$ cat config.mk
export PLATFORM = ihp-sg13g2
export DESIGN_NAME = falafel_req_arbiter
export DESIGN_NICKNAME = d
export VERILOG_FILES = /design/src/rtl/falafel_pkg.sv /design/src/rtl/falafel_rr_picker.sv /design/src/rtl/falafel_req_arbiter.sv
export SDC_FILE = /design/constraint.sdc
export NUM_CORES = 1
export LEC_CHECK = 0
export BUFFER_PORTS_ARGS = -buffer_cell sg13g2_buf_4
export CAP_MARGIN = 20
export CORE_ASPECT_RATIO = 0.7
export CORE_MARGIN = 25
export CORE_UTILIZATION = 41
export DETAILED_ROUTE_END_ITERATION = 7
export PLACE_DENSITY = 0.8
export SYNTH_ARGS = -nofsm -noshare
export SYNTH_HDL_FRONTEND = slang
export SYNTH_SLANG_ARGS = --single-unit
$ cat constraint.sdc
create_clock -name clk_i -period 2.3 [get_ports clk_i]
set_clock_uncertainty 0.15 [all_clocks]
set_input_delay 0.575 -clock clk_i [delete_from_list [all_inputs] [get_ports clk_i]]
set_output_delay 0.575 -clock clk_i [all_outputs]
set_load 0.01 [all_outputs]
$ cat src/rtl/falafel_pkg.sv
// Shared types and constants for the falafel allocator and its request arbiter.
package falafel_pkg;

  localparam int DATA_W = 32;

  typedef enum logic [1:0] {
    IDLE  = 2'd0,
    ISSUE = 2'd1,
    WAIT  = 2'd2,
    RESP  = 2'd3
  } arb_state_t;

  // Modular step used by the round-robin search to wrap past the last client.
  function automatic int rr_wrap(input int base, input int offset, input int modulus);
    return (base + offset) % modulus;
  endfunction

endpackage

$ cat src/rtl/falafel_rr_picker.sv
// Combinational round-robin picker: first set request at or after ptr, wrapping.
// Returns a one-hot grant, its index, and whether anything was found.
module falafel_rr_picker
  import falafel_pkg::*;
#(
  parameter int NUM_REQ = 4,
  parameter int IDX_W   = $clog2(NUM_REQ)
) (
  input  logic [NUM_REQ-1:0] req,
  input  logic [IDX_W-1:0]   ptr,
  output logic [NUM_REQ-1:0] grant,
  output logic [IDX_W-1:0]   idx,
  output logic               found
);

  logic [IDX_W-1:0] cand;

  always_comb begin
    grant = '0;
    idx   = '0;
    found = 1'b0;
    cand  = '0;
    for (int i = 0; i < NUM_REQ; i++) begin
      cand = IDX_W'(rr_wrap(int'(ptr), i, NUM_REQ));
      if (!found && req[cand]) begin
        found       = 1'b1;
        grant[cand] = 1'b1;
        idx         = cand;
      end
    end
  end

endmodule

$ cat src/rtl/falafel_req_arbiter.sv
// Round-robin front-end serialising client alloc/free requests into falafel.
// Optional statistics counters are enabled with `define FALAFEL_ARB_STATS_EN.
module falafel_req_arbiter
  import falafel_pkg::*;
#(
  parameter int NUM_CLIENTS = 4,
  parameter int CLIENT_W    = $clog2(NUM_CLIENTS)
) (
  input  logic                          clk_i,
  input  logic                          rst_i,
  input  logic [NUM_CLIENTS-1:0]        cli_req_val_i,
  output logic [NUM_CLIENTS-1:0]        cli_req_rdy_o,
  input  logic [NUM_CLIENTS-1:0]        cli_req_is_alloc_i,
  input  logic [NUM_CLIENTS*DATA_W-1:0] cli_req_data_i,
  output logic [NUM_CLIENTS-1:0]        cli_rsp_val_o,
  input  logic [NUM_CLIENTS-1:0]        cli_rsp_rdy_i,
  output logic [DATA_W-1:0]             cli_rsp_data_o,
  output logic                          cli_rsp_is_write_o,
  output logic                          fal_is_alloc_o,
  output logic [DATA_W-1:0]             fal_size_o,
  output logic [DATA_W-1:0]             fal_addr_o,
  output logic                          fal_req_val_o,
  input  logic                          fal_rsp_val_i,
  input  logic                          fal_rsp_is_write_i,
  input  logic [DATA_W-1:0]             fal_rsp_data_i,
  output logic                          fal_rsp_rdy_o,
  output logic [31:0]                   stat_alloc_o,
  output logic [31:0]                   stat_free_o,
  output logic [31:0]                   stat_fail_o
);

  arb_state_t               state;
  logic [CLIENT_W-1:0]      rr_ptr;
  logic [CLIENT_W-1:0]      idx_q;
  logic                     is_alloc_q;
  logic [DATA_W-1:0]        data_q;
  logic [DATA_W-1:0]        rsp_data_q;
  logic                     rsp_is_write_q;

  logic [NUM_CLIENTS-1:0]   pick_grant;
  logic [CLIENT_W-1:0]      pick_idx;
  logic                     pick_found;
  logic [DATA_W-1:0]        sel_data;
  logic                     sel_is_alloc;
  logic [NUM_CLIENTS-1:0]   sel_onehot;
  logic                     req_hs;
  logic                     rsp_hs;

  falafel_rr_picker #(
    .NUM_REQ (NUM_CLIENTS),
    .IDX_W   (CLIENT_W)
  ) u_picker (
    .req   (cli_req_val_i),
    .ptr   (rr_ptr),
    .grant (pick_grant),
    .idx   (pick_idx),
    .found (pick_found)
  );

  assign sel_data     = cli_req_data_i[int'(pick_idx)*DATA_W +: DATA_W];
  assign sel_is_alloc = cli_req_is_alloc_i[pick_idx];
  assign sel_onehot   = {{(NUM_CLIENTS-1){1'b0}}, 1'b1} << idx_q;

  assign req_hs = (state == IDLE) && pick_found;
  assign rsp_hs = (state == RESP) && cli_rsp_rdy_i[idx_q];

  assign cli_req_rdy_o = (state == IDLE) ? pick_grant : '0;

  // Only the field selected by is_alloc carries data; the other stays 0.
  assign fal_req_val_o  = (state == ISSUE);
  assign fal_is_alloc_o = (state == ISSUE) && is_alloc_q;
  assign fal_size_o     = ((state == ISSUE) && is_alloc_q)  ? data_q : '0;
  assign fal_addr_o     = ((state == ISSUE) && !is_alloc_q) ? data_q : '0;
  assign fal_rsp_rdy_o  = (state == WAIT);

  assign cli_rsp_val_o      = (state == RESP) ? sel_onehot : '0;
  assign cli_rsp_data_o     = rsp_data_q;
  assign cli_rsp_is_write_o = rsp_is_write_q;

  always_ff @(posedge clk_i) begin
    if (rst_i) begin
      state          <= IDLE;
      rr_ptr         <= '0;
      idx_q          <= '0;
      is_alloc_q     <= 1'b0;
      data_q         <= '0;
      rsp_data_q     <= '0;
      rsp_is_write_q <= 1'b0;
    end else begin
      unique case (state)
        IDLE: begin
          if (req_hs) begin
            idx_q      <= pick_idx;
            is_alloc_q <= sel_is_alloc;
            data_q     <= sel_data;
            // Zero-size allocs are answered here and never reach falafel.
            if (sel_is_alloc && (sel_data == '0)) begin
              rsp_data_q     <= '0;
              rsp_is_write_q <= 1'b0;
              state          <= RESP;
            end else begin
              state <= ISSUE;
            end
          end
        end
        ISSUE: state <= WAIT;
        WAIT: begin
          if (fal_rsp_val_i) begin
            rsp_data_q     <= fal_rsp_data_i;
            rsp_is_write_q <= fal_rsp_is_write_i;
            state          <= RESP;
          end
        end
        RESP: begin
          if (rsp_hs) begin
            rr_ptr <= (idx_q == CLIENT_W'(NUM_CLIENTS-1)) ? '0 : idx_q + 1'b1;
            state  <= IDLE;
          end
        end
        default: state <= IDLE;
      endcase
    end
  end

`ifdef FALAFEL_ARB_STATS_EN
  logic [31:0] stat_alloc_q;
  logic [31:0] stat_free_q;
  logic [31:0] stat_fail_q;

  // Saturating counters bumped when the client takes the response.
  always_ff @(posedge clk_i) begin
    if (rst_i) begin
      stat_alloc_q <= '0;
      stat_free_q  <= '0;
      stat_fail_q  <= '0;
    end else if (rsp_hs) begin
      if (is_alloc_q) begin
        if (stat_alloc_q != 32'hFFFF_FFFF) stat_alloc_q <= stat_alloc_q + 32'd1;
        if ((rsp_data_q == '0) && (stat_fail_q != 32'hFFFF_FFFF))
          stat_fail_q <= stat_fail_q + 32'd1;
      end else if (stat_free_q != 32'hFFFF_FFFF) begin
        stat_free_q <= stat_free_q + 32'd1;
      end
    end
  end

  assign stat_alloc_o = stat_alloc_q;
  assign stat_free_o  = stat_free_q;
  assign stat_fail_o  = stat_fail_q;
`else
  assign stat_alloc_o = '0;
  assign stat_free_o  = '0;
  assign stat_fail_o  = '0;
`endif

endmodule
==> impl_metrics.ini, run 1 <==
[power]
worst_ir_drop_vdd_uv = 5590
power_density_nw_per_um2 = 275
leakagePower_uw = 0.522

[drt]
dr_wl_metal3_um = 13300
dr.pass1.iters = 5
drtIter0Drc = 364
top_layer = Metal5
vias = 5351
antenna_left = 0
wl_metal4_um = 822
wl_metal2_um = 20700
via_per_inst = 5.05
wl_um = 34900
drcViolationCount = 0
wl_per_cell_um = 32.9

[die]
die_h_um = 174
ios = 380
die_area_um2 = 39700
rows = 32
coreArea_um2 = 21400
die_x_um = 228
start_util = 0.423
tapCellCount = 0

[synth]
netlist_area_um2 = 9050
ys_ff_latch = 72
netlist_instances = 597
seq_area_frac_synth = 0.390
synth.area.top_cells = dfrbpq_1 39%, mux4_1 14%, nand2_1 11%
synth_top_cell_by_area = dfrbpq_1
synth_top_area_frac = 0.390
avgSynthCellArea_um2 = 15.2
yosysUniqueCellTypes = 31
yosys_warnings = 1

[hold_path]
hold_class = reg -> reg

[placed_design]
hpwl_um = 30700
dp.cells = 1018
port_buffers = 283
dp_slack_ns = -0.418
gp_congestion = 0.590

[setup_path]
end_kind = register
crit_end = cli_rsp_data_o[1]
cp_data_required_time_ns = 2.31
max_stage_delay_ns = 0.25
r2r-start = rr_ptr[0]
start_kind = input port
reg2regPathDepth = 14
worst-path-max-fanout = 7
crit_slowest_cell = mux4_1
setup.worst_path.start = cli_req_val_i[3]
crit_top_cell = buf_8
reg2reg_to = cli_rsp_data_o[1]
path_cells = buf_8 -> nand2b_1 -> nand3_1 -> a22oi_1 -> buf_8 -> buf_2 -> buf_16 -> mux4_1 -> nor4_2 -> nand4_1 -> nor3_2 -> buf_8 -> buf_16 -> buf_1 -> o21ai_1
critPathKind = in -> reg
ff2ff_setup_slack_ns = 0.06
critPathArrivalTime_ns = 2.36

[clock_network]
cts_inserted_buffers = 17
hold_buffers = 0
clk_latency_ns = 0.29
htreeDepth = 4
cts_sinks = 72
max-clock-path-buffers = 2
ctsRootBufferMaster = buf_8
cts_tree = done
path_clk_slew_ns = 0.03

[sta]
finalHoldViolCount = 0
setup_violations = 29
slew_headroom = 0.831
final_max_slew_viol_count = 0
hold_ws_ns = 0.151
setup_tns_ns = -0.773
fin_crit_ns = 2.35
drv_fanout = 1
worst_pin_slew_ns = 0.424
rsz0062_at_grt = yes
fmax_mhz = 426
fin_ws_ns = -0.0476
fin_crit_sh = 1.02

[status]
violations = max-fanout violations, negative setup slack
outcome = finished with violations

[cells_and_area]
drive_gt1_frac = 0.327
stdcell_count = 1060
final_util = 0.720
layout.nets = 1230
diodes = 0
area_growth_pct = 70.1

[grt]
grt_pass1_wl_um = 48200
grt_usage = 0.113
overflow = 0
grt_pass1_vias = 5647
antenna_found_initial = 0
grt_start_max_net_pins = 17

[run]
cap_violations = 0
==> sequential cells by signal, summed over array words and instances, names as in the netlist <==
register            count
cli_rsp_is_write_o      1
cli_rsp_data_o         32
state                   2
idx_q                   2
is_alloc_q              1
rr_ptr                  2
data_q                 32
==> repair_timing <==
action	CTS	global route
setup buffers	9	11
pin swaps	9	12
resized for setup	12	15
endpoints found under the hold margin	0	0
setup endpoints to repair	70	63
cloned	0	0
==> through the flow <==
stage          power [uW]  instance area, um2
2_1_floorplan        2320               10300
3_3_place_gp         2690               14200
3_5_place_dp         2700               14200
4_1_cts              4210               15100
5_1_grt              4390               15400
6_report             4230               15400
==> kinds of logic after synthesis <==
family | count (synthesis) | share of synthesized area
AND/OR/NAND/NOR | 256 | 0.232
buffers and inverters | 145 | 0.143
AO/OA/AOI/OAI | 87 | 0.0884
flip-flops | 72 | 0.390
multiplexers | 34 | 0.143
other | 2 | 0.00160
XOR/XNOR | 1 | 0.00160
==> worst max-delay path: cells and delay by family <==
| family | cells | cell delay (ns) |
|---|---|---|
| simple gates | 5 | 0.69 |
| compound gates | 2 | 0.21 |
| mux | 1 | 0.25 |
| buf+inv | 7 | 0.63 |
==> layout make-up <==
| type | instances | area (um2) |
|---|---|---|
| Timing Repair Buffer | 412 | 5530 |
| Inverter | 5 | 29.0 |
| Multi-Input combinational cell | 378 | 4290 |
| Clock buffer | 17 | 749 |
| Sequential cell | 72 | 3530 |
| Tie cell | 168 | 1220 |
| Fill cell | 987 | 5980 |
| Clock inverter | 8 | 43.5 |
==> Yosys cell counts (all sizes together) <==
| cell type | number |
|---|---|
| inv | 5 |
| a21o | 2 |
| nor2b | 5 |
| buf | 140 |
| and3 | 2 |
| nand3 | 5 |
| o21ai | 38 |
| nand2b | 8 |
| or3 | 1 |
| or2 | 2 |
| nand2 | 143 |
| xnor2 | 1 |
| tielo | 1 |
| nand4 | 2 |
| mux4 | 34 |
| nor4 | 7 |
| nor3 | 3 |
| tiehi | 1 |
| a21oi | 45 |
| a22oi | 2 |
| and2 | 66 |
| nor2 | 12 |
| dfrbpq | 72 |
==> cell usage in the layout (no fill, tap or decap), types with 12 or more instances in the layout <==
| master | instances |
|---|---|
| a21oi_1 | 44 |
| and2_1 | 65 |
| buf_1 | 98 |
| buf_16 | 23 |
| buf_4 | 286 |
| buf_8 | 12 |
| dfrbpq_1 | 72 |
| inv_1 | 12 |
| mux4_1 | 34 |
| nand2_1 | 143 |
| o21ai_1 | 38 |
| tiehi | 72 |
| tielo | 96 |
==> worst min-delay path by stage <==
stage                                  from                 to  slack [ns]  depth (start not counted)
after floorplan                   data_q[0]          data_q[0]        0.14                          2
after global placement    cli_rsp_data_o[2]  cli_rsp_data_o[2]        0.14                          2
after detailed placement  cli_rsp_data_o[2]  cli_rsp_data_o[2]        0.14                          2
after CTS                 cli_rsp_data_o[2]  cli_rsp_data_o[2]        0.15                          2
after global routing      cli_rsp_data_o[8]  cli_rsp_data_o[8]        0.17                          2
final                     cli_rsp_data_o[2]  cli_rsp_data_o[2]        0.15                          2
==> report_power, final <==
part           internal, uW  switching (uW)  total (uW)
registers              1830            56.6        1890
logic                   465             396         861
clock network          1050             436        1480
==> per-layer routing <==
metal | up-vias | track usage
Metal1 | 2734 | -
Metal4 | 6 | 0.00252
Metal3 | 112 | 0.158
Metal2 | 2499 | 0.306
Metal5 | - | 0.00105
No activity file was read; power rests on OpenSTA's default activity.
==> run 2: changes to the inputs <==
--- a/config.mk
+++ b/config.mk
@@ -7,7 +7,7 @@
 export LEC_CHECK = 0
 export BUFFER_PORTS_ARGS = -buffer_cell sg13g2_buf_4
 export CAP_MARGIN = 20
-export CORE_ASPECT_RATIO = 0.7
+export CORE_ASPECT_RATIO = 0.6
 export CORE_MARGIN = 25
 export CORE_UTILIZATION = 41
 export DETAILED_ROUTE_END_ITERATION = 7
==> impl_metrics.ini, run 2 (synthesis gave the netlist of run 1 again) <==
[drt]
via_per_inst = 4.92
dr.pass1.iters = 4
wl_um = 33300
wl_per_cell_um = 31.8
drcViolationCount = 0
antenna_left = 0
vias = 5148
drtIter0Drc = 331

[status]
outcome = finished with violations
violations = max-fanout violations

[power]
switching_power_uw = 868
pwr-share-seq = 0.449
switching_share = 0.206
worst_ir_drop_vdd_uv = 4560
power_frac_comb = 0.199
leakagePower_uw = 0.546
power_frac_clock = 0.352
internal_power_uw = 3340
power_density_nw_per_um2 = 276

[setup_path]
reg2regPathDepth = 13
r2r-start = rr_ptr[0]
end_kind = register
worst-path-max-fanout = 7
critPathKind = in -> reg
ff2ff_setup_slack_ns = 0.14
start_kind = input port
reg2reg_to = cli_rsp_data_o[21]
cp_data_required_time_ns = 2.32
critPathArrivalTime_ns = 2.27

[cells_and_area]
layout_common_cells = 283 x buf_4, 143 x nand2_1, 96 x tielo
drive_gt1_frac = 0.329
final_common_cell = buf_4
area_growth_pct = 68.3
fill_cells = 1018
seq_area_um2 = 3530
stdcell_count = 1046
diodes = 0
layout.nets = 1216
multiInputGateArea_um2 = 4270

[clock_network]
clk_latency_ns = 0.29
cts_inserted_buffers = 17
cts_tree = done
max-clock-path-buffers = 2
cts_sinks = 72
path_clk_slew_ns = 0.03
htreeDepth = 4
ctsRootBufferMaster = buf_8

[sta]
setup_tns_ns = 0
rsz0062_at_grt = yes
fmax_mhz = 443
finalHoldViolCount = 0
fin_crit_ns = 2.26
setup_violations = 0
slew_headroom = 0.808
fin_crit_sh = 0.981
worst_pin_slew_ns = 0.481
drv_fanout = 1
final_max_slew_viol_count = 0

[grt]
antenna_found_initial = 0
grt_start_max_net_pins = 17
grt_usage = 0.106
overflow = 0
grt_pass1_wl_um = 45800
grt_pass1_vias = 5550

[hold_path]
hold_class = reg -> reg
holdPathEnd = cli_rsp_data_o[2]
min-delay-start = cli_rsp_data_o[2]
hold_depth = 2

[placed_design]
hpwl_um = 29600
gp_congestion = 0.567
dp.cells = 1013
port_buffers = 283

[die]
coreArea_um2 = 21700
tapCellCount = 0
die_area_um2 = 39900
die_h_um = 165
die_x_um = 242
ios = 380
start_util = 0.418
rows = 30

[run]
cap_violations = 0
-- run 2: area by class of cell --
type | instances | area share
flip-flops and latches | 72 | 0.232
clock buffers | 17 | 0.0492
clock inverters | 8 | 0.00286
multi-input cells | 378 | 0.281
tie cells | 168 | 0.0801
repair buffers | 398 | 0.353
inverters | 5 | 0.00191
-- run 2: power groups by stage --
stage | Sequential, uW | Clock [uW] | Combinational, uW
floorplan | 1880 | 0 | 438
global placement | 1900 | 0 | 790
detailed placement | 1900 | 0 | 799
CTS | 1890 | 1510 | 804
global route | 1900 | 1560 | 907
finish | 1890 | 1480 | 838
-- run 2: worst max path at each step --
| stage | end | start | cells past startpoint |
|---|---|---|---|
| floorplan | cli_rsp_data_o[10] | cli_req_val_i[2] | 12 |
| global placement | cli_rsp_data_o[22] | cli_req_val_i[3] | 13 |
| detailed placement | cli_rsp_data_o[9] | cli_req_val_i[0] | 14 |
| CTS | cli_rsp_data_o[21] | cli_req_val_i[1] | 14 |
| global route | cli_rsp_data_o[21] | cli_req_val_i[1] | 13 |
| finish | cli_rsp_data_o[21] | cli_req_val_i[1] | 14 |
-- run 2: worst max-delay path: stages --
cell and delay (ns):
buf_16 0.06, buf_2 0.09, a21oi_1 0.08, o21ai_1 0.07
a22oi_1 0.14, buf_2 0.13, buf_4 0.13, mux4_1 0.18
nor4_2 0.20, nand4_1 0.21, nor3_2 0.13, buf_8 0.14
buf_8 0.08, o21ai_1 0.07
-- run 2: metal layers --
layer	wire, um	vias to the layer above	global-route usage
Metal4	605	0	0
Metal5	0	-	0
Metal3	12700	61	0.154
Metal1	-	2714	-
Metal2	20000	2373	0.288
-- run 2: metrics by stage --
step	power, uW	util	hold WS (ns)	setup WS, ns	area [um2]
finish	4210	0.703	0.148	0.0442	15200
global route	4370	0.703	0.164	-0.0753	15200
CTS	4200	0.691	0.147	0.0182	15000
detailed placement	2700	0.654	0.138	-0.311	14200
global placement	2690	0.654	0.136	-0.288	14200
floorplan	2320	-	0.136	-0.0539	10300
-- run 2: repair_timing --
action / 4_1_cts / 5_1_grt
setup buffers: 0 / 8
pin swaps: 1 / 13
endpoints found under the setup margin: 1 / 56
gates resized for setup: 1 / 20
hold buffers: 0 / 0
endpoints found under the hold margin: 0 / 0
==> run 3: changes to the inputs <==
--- a/config.mk
+++ b/config.mk
@@ -10,8 +10,11 @@
 export CORE_ASPECT_RATIO = 0.6
 export CORE_MARGIN = 25
 export CORE_UTILIZATION = 41
+export CTS_BUF_LIST = sg13g2_buf_2 sg13g2_buf_4 sg13g2_buf_8
 export DETAILED_ROUTE_END_ITERATION = 7
 export PLACE_DENSITY = 0.8
+export SKIP_LAST_GASP = 1
+export SLEW_MARGIN = 10
 export SYNTH_ARGS = -nofsm -noshare
 export SYNTH_HDL_FRONTEND = slang
 export SYNTH_SLANG_ARGS = --single-unit
==> impl_metrics.ini, run 3 (synthesis gave the netlist of run 1 again) <==
[status]
outcome = finished with violations
violations = max-fanout violations, negative setup slack

[setup_path]
critPathArrivalTime_ns = 2.30
worst-path-max-fanout = 7
crit_slowest_cell = nand4_1
cp_data_required_time_ns = 2.25
end_kind = register
path_cells = buf_8 -> buf_1 -> a21oi_1 -> o21ai_1 -> a22oi_1 -> buf_2 -> buf_4 -> mux4_1 -> nor4_2 -> nand4_1 -> nor3_2 -> buf_8 -> buf_16 -> o21ai_1
max_stage_delay_ns = 0.22
start_kind = input port
critPathKind = in -> reg
ff2ff_setup_slack_ns = 0.13

[die]
die_h_um = 165
die_area_um2 = 39900
coreArea_um2 = 21700
tapCellCount = 0
die_x_um = 242
start_util = 0.418
rows = 30
ios = 380

[cells_and_area]
layout.nets = 1213
diodes = 0
fill_cells = 1050
final_common_cell = buf_4
area_growth_pct = 64.7
drive_gt1_frac = 0.327
stdcell_area_um2 = 14900
layout_common_cells = 283 x buf_4, 143 x nand2_1, 96 x tielo

[placed_design]
place_area_um2 = 14200
gp_congestion = 0.567
port_buffers = 283
hpwl_um = 29600
dp_slack_ns = -0.311

[clock_network]
htreeDepth = 4
ctsRootBufferMaster = buf_8
max-clock-path-buffers = 2
clk_latency_ns = 0.22
cts_sinks = 72
path_clk_slew_ns = 0.03
cts_tree = done
hold_buffers = 0
cts_inserted_buffers = 17

[grt]
use_metal2 = 0.282
antenna_found_initial = 0
overflow = 0
grt_use_metal3 = 0.154
grt_usage = 0.105
grt_pass1_wl_um = 45500
grt_start_max_net_pins = 17
top_usage_layer = Metal2
grt_pass1_vias = 5543
grtUsagemetal4 = 0.000900

[power]
switching_share = 0.216
worst_ir_drop_vdd_uv = 8040
pwr-share-seq = 0.523
switching_power_uw = 781
power_density_nw_per_um2 = 243
internal_power_uw = 2830
power_frac_clock = 0.247
leakagePower_uw = 0.555
p_total_uw = 3620
power_frac_comb = 0.230

[sta]
fin_ws_ns = -0.0555
final_max_slew_viol_count = 0
fin_crit_ns = 2.36
fmax_mhz = 425
drv_fanout = 1
setup_violations = 33
hold_ws_ns = 0.147
fin_crit_sh = 1.02
rsz0062_at_grt = yes
worst_pin_slew_ns = 0.477
finalHoldViolCount = 0
slew_headroom = 0.810

[hold_path]
hold_class = reg -> reg

[drt]
via_per_inst = 4.87
antenna_left = 0
wl_um = 33000
drtIter0Drc = 310
wl_per_cell_um = 31.7
drcViolationCount = 0
dr.pass1.iters = 6
vias = 5079

[run]
cap_violations = 0
==> run 3: cell types whose count changed in the layout (fill, tap and decap cells not counted) <==
cell | previous run | this run
and2_1 | 65 | 66
and2_2 | 1 | 0
buf_1 | 83 | 82
buf_16 | 20 | 6
buf_2 | 12 | 9
buf_8 | 17 | 32
==> run 3: worst max-delay path: cells and delay by family <==
kind / cells / cell delay [ns]
buffers and inverters: 6 / 0.61
and+or+nand+nor: 3 / 0.57
AOI/OAI and AO/OA: 4 / 0.34
muxes: 1 / 0.19
==> run 3: routing by layer <==
| layer | up-vias | wire length, um |
|---|---|---|
| Metal5 | - | 12 |
| Metal4 | 4 | 709 |
| Metal3 | 70 | 12600 |
| Metal2 | 2296 | 19700 |
| Metal1 | 2709 | - |
==> run 3: path summary, 6_finish.rpt <==
path | from | to | cells past startpoint
max reg2reg | rr_ptr[0] | cli_rsp_data_o[18] | 13
max | cli_req_val_i[0] | cli_rsp_data_o[18] | 14
min reg2reg | cli_rsp_data_o[2] | cli_rsp_data_o[2] | 2
min | cli_rsp_data_o[2] | cli_rsp_data_o[2] | 2
==> run 3: what timing repair did <==
item,4_1_cts,5_1_grt
setup endpoints to repair,33,36
pin swaps,9,10
resized for setup,13,8
setup buffers,2,3
gates cloned,0,0
==> run 3: final cells by class <==
cell class                 instances  area [um2]  area share
clock buffer                      17         401      0.0269
clock inverter                     8        43.5     0.00292
inverter                           5        29.0     0.00195
multi-input combinational        378        4270       0.287
timing repair buffer             395        5410       0.363
tie                              168        1220      0.0818
sequential                        72        3530       0.237
==> run 3: power groups by stage <==
| stage | sequential [uW] | clock (uW) | combinational [uW] |
|---|---|---|---|
| finish | 1890 | 893 | 833 |
| global route | 1900 | 966 | 902 |
| CTS | 1890 | 915 | 813 |
| detailed placement | 1900 | 0 | 799 |
| global placement | 1900 | 0 | 790 |
| floorplan | 1880 | 0 | 438 |
==> run 3: metrics by stage <==
| stage | setup TNS, ns | cells | util |
|---|---|---|---|
| 2_1_floorplan | -1.62 | 763 | - |
| 3_3_place_gp | -8.99 | 1013 | 0.654 |
| 3_5_place_dp | -9.50 | 1013 | 0.654 |
| 4_1_cts | -0.0360 | 1040 | 0.682 |
| 5_1_grt | -4.67 | 1043 | 0.688 |
| 6_report | -1.31 | 1043 | 0.688 |
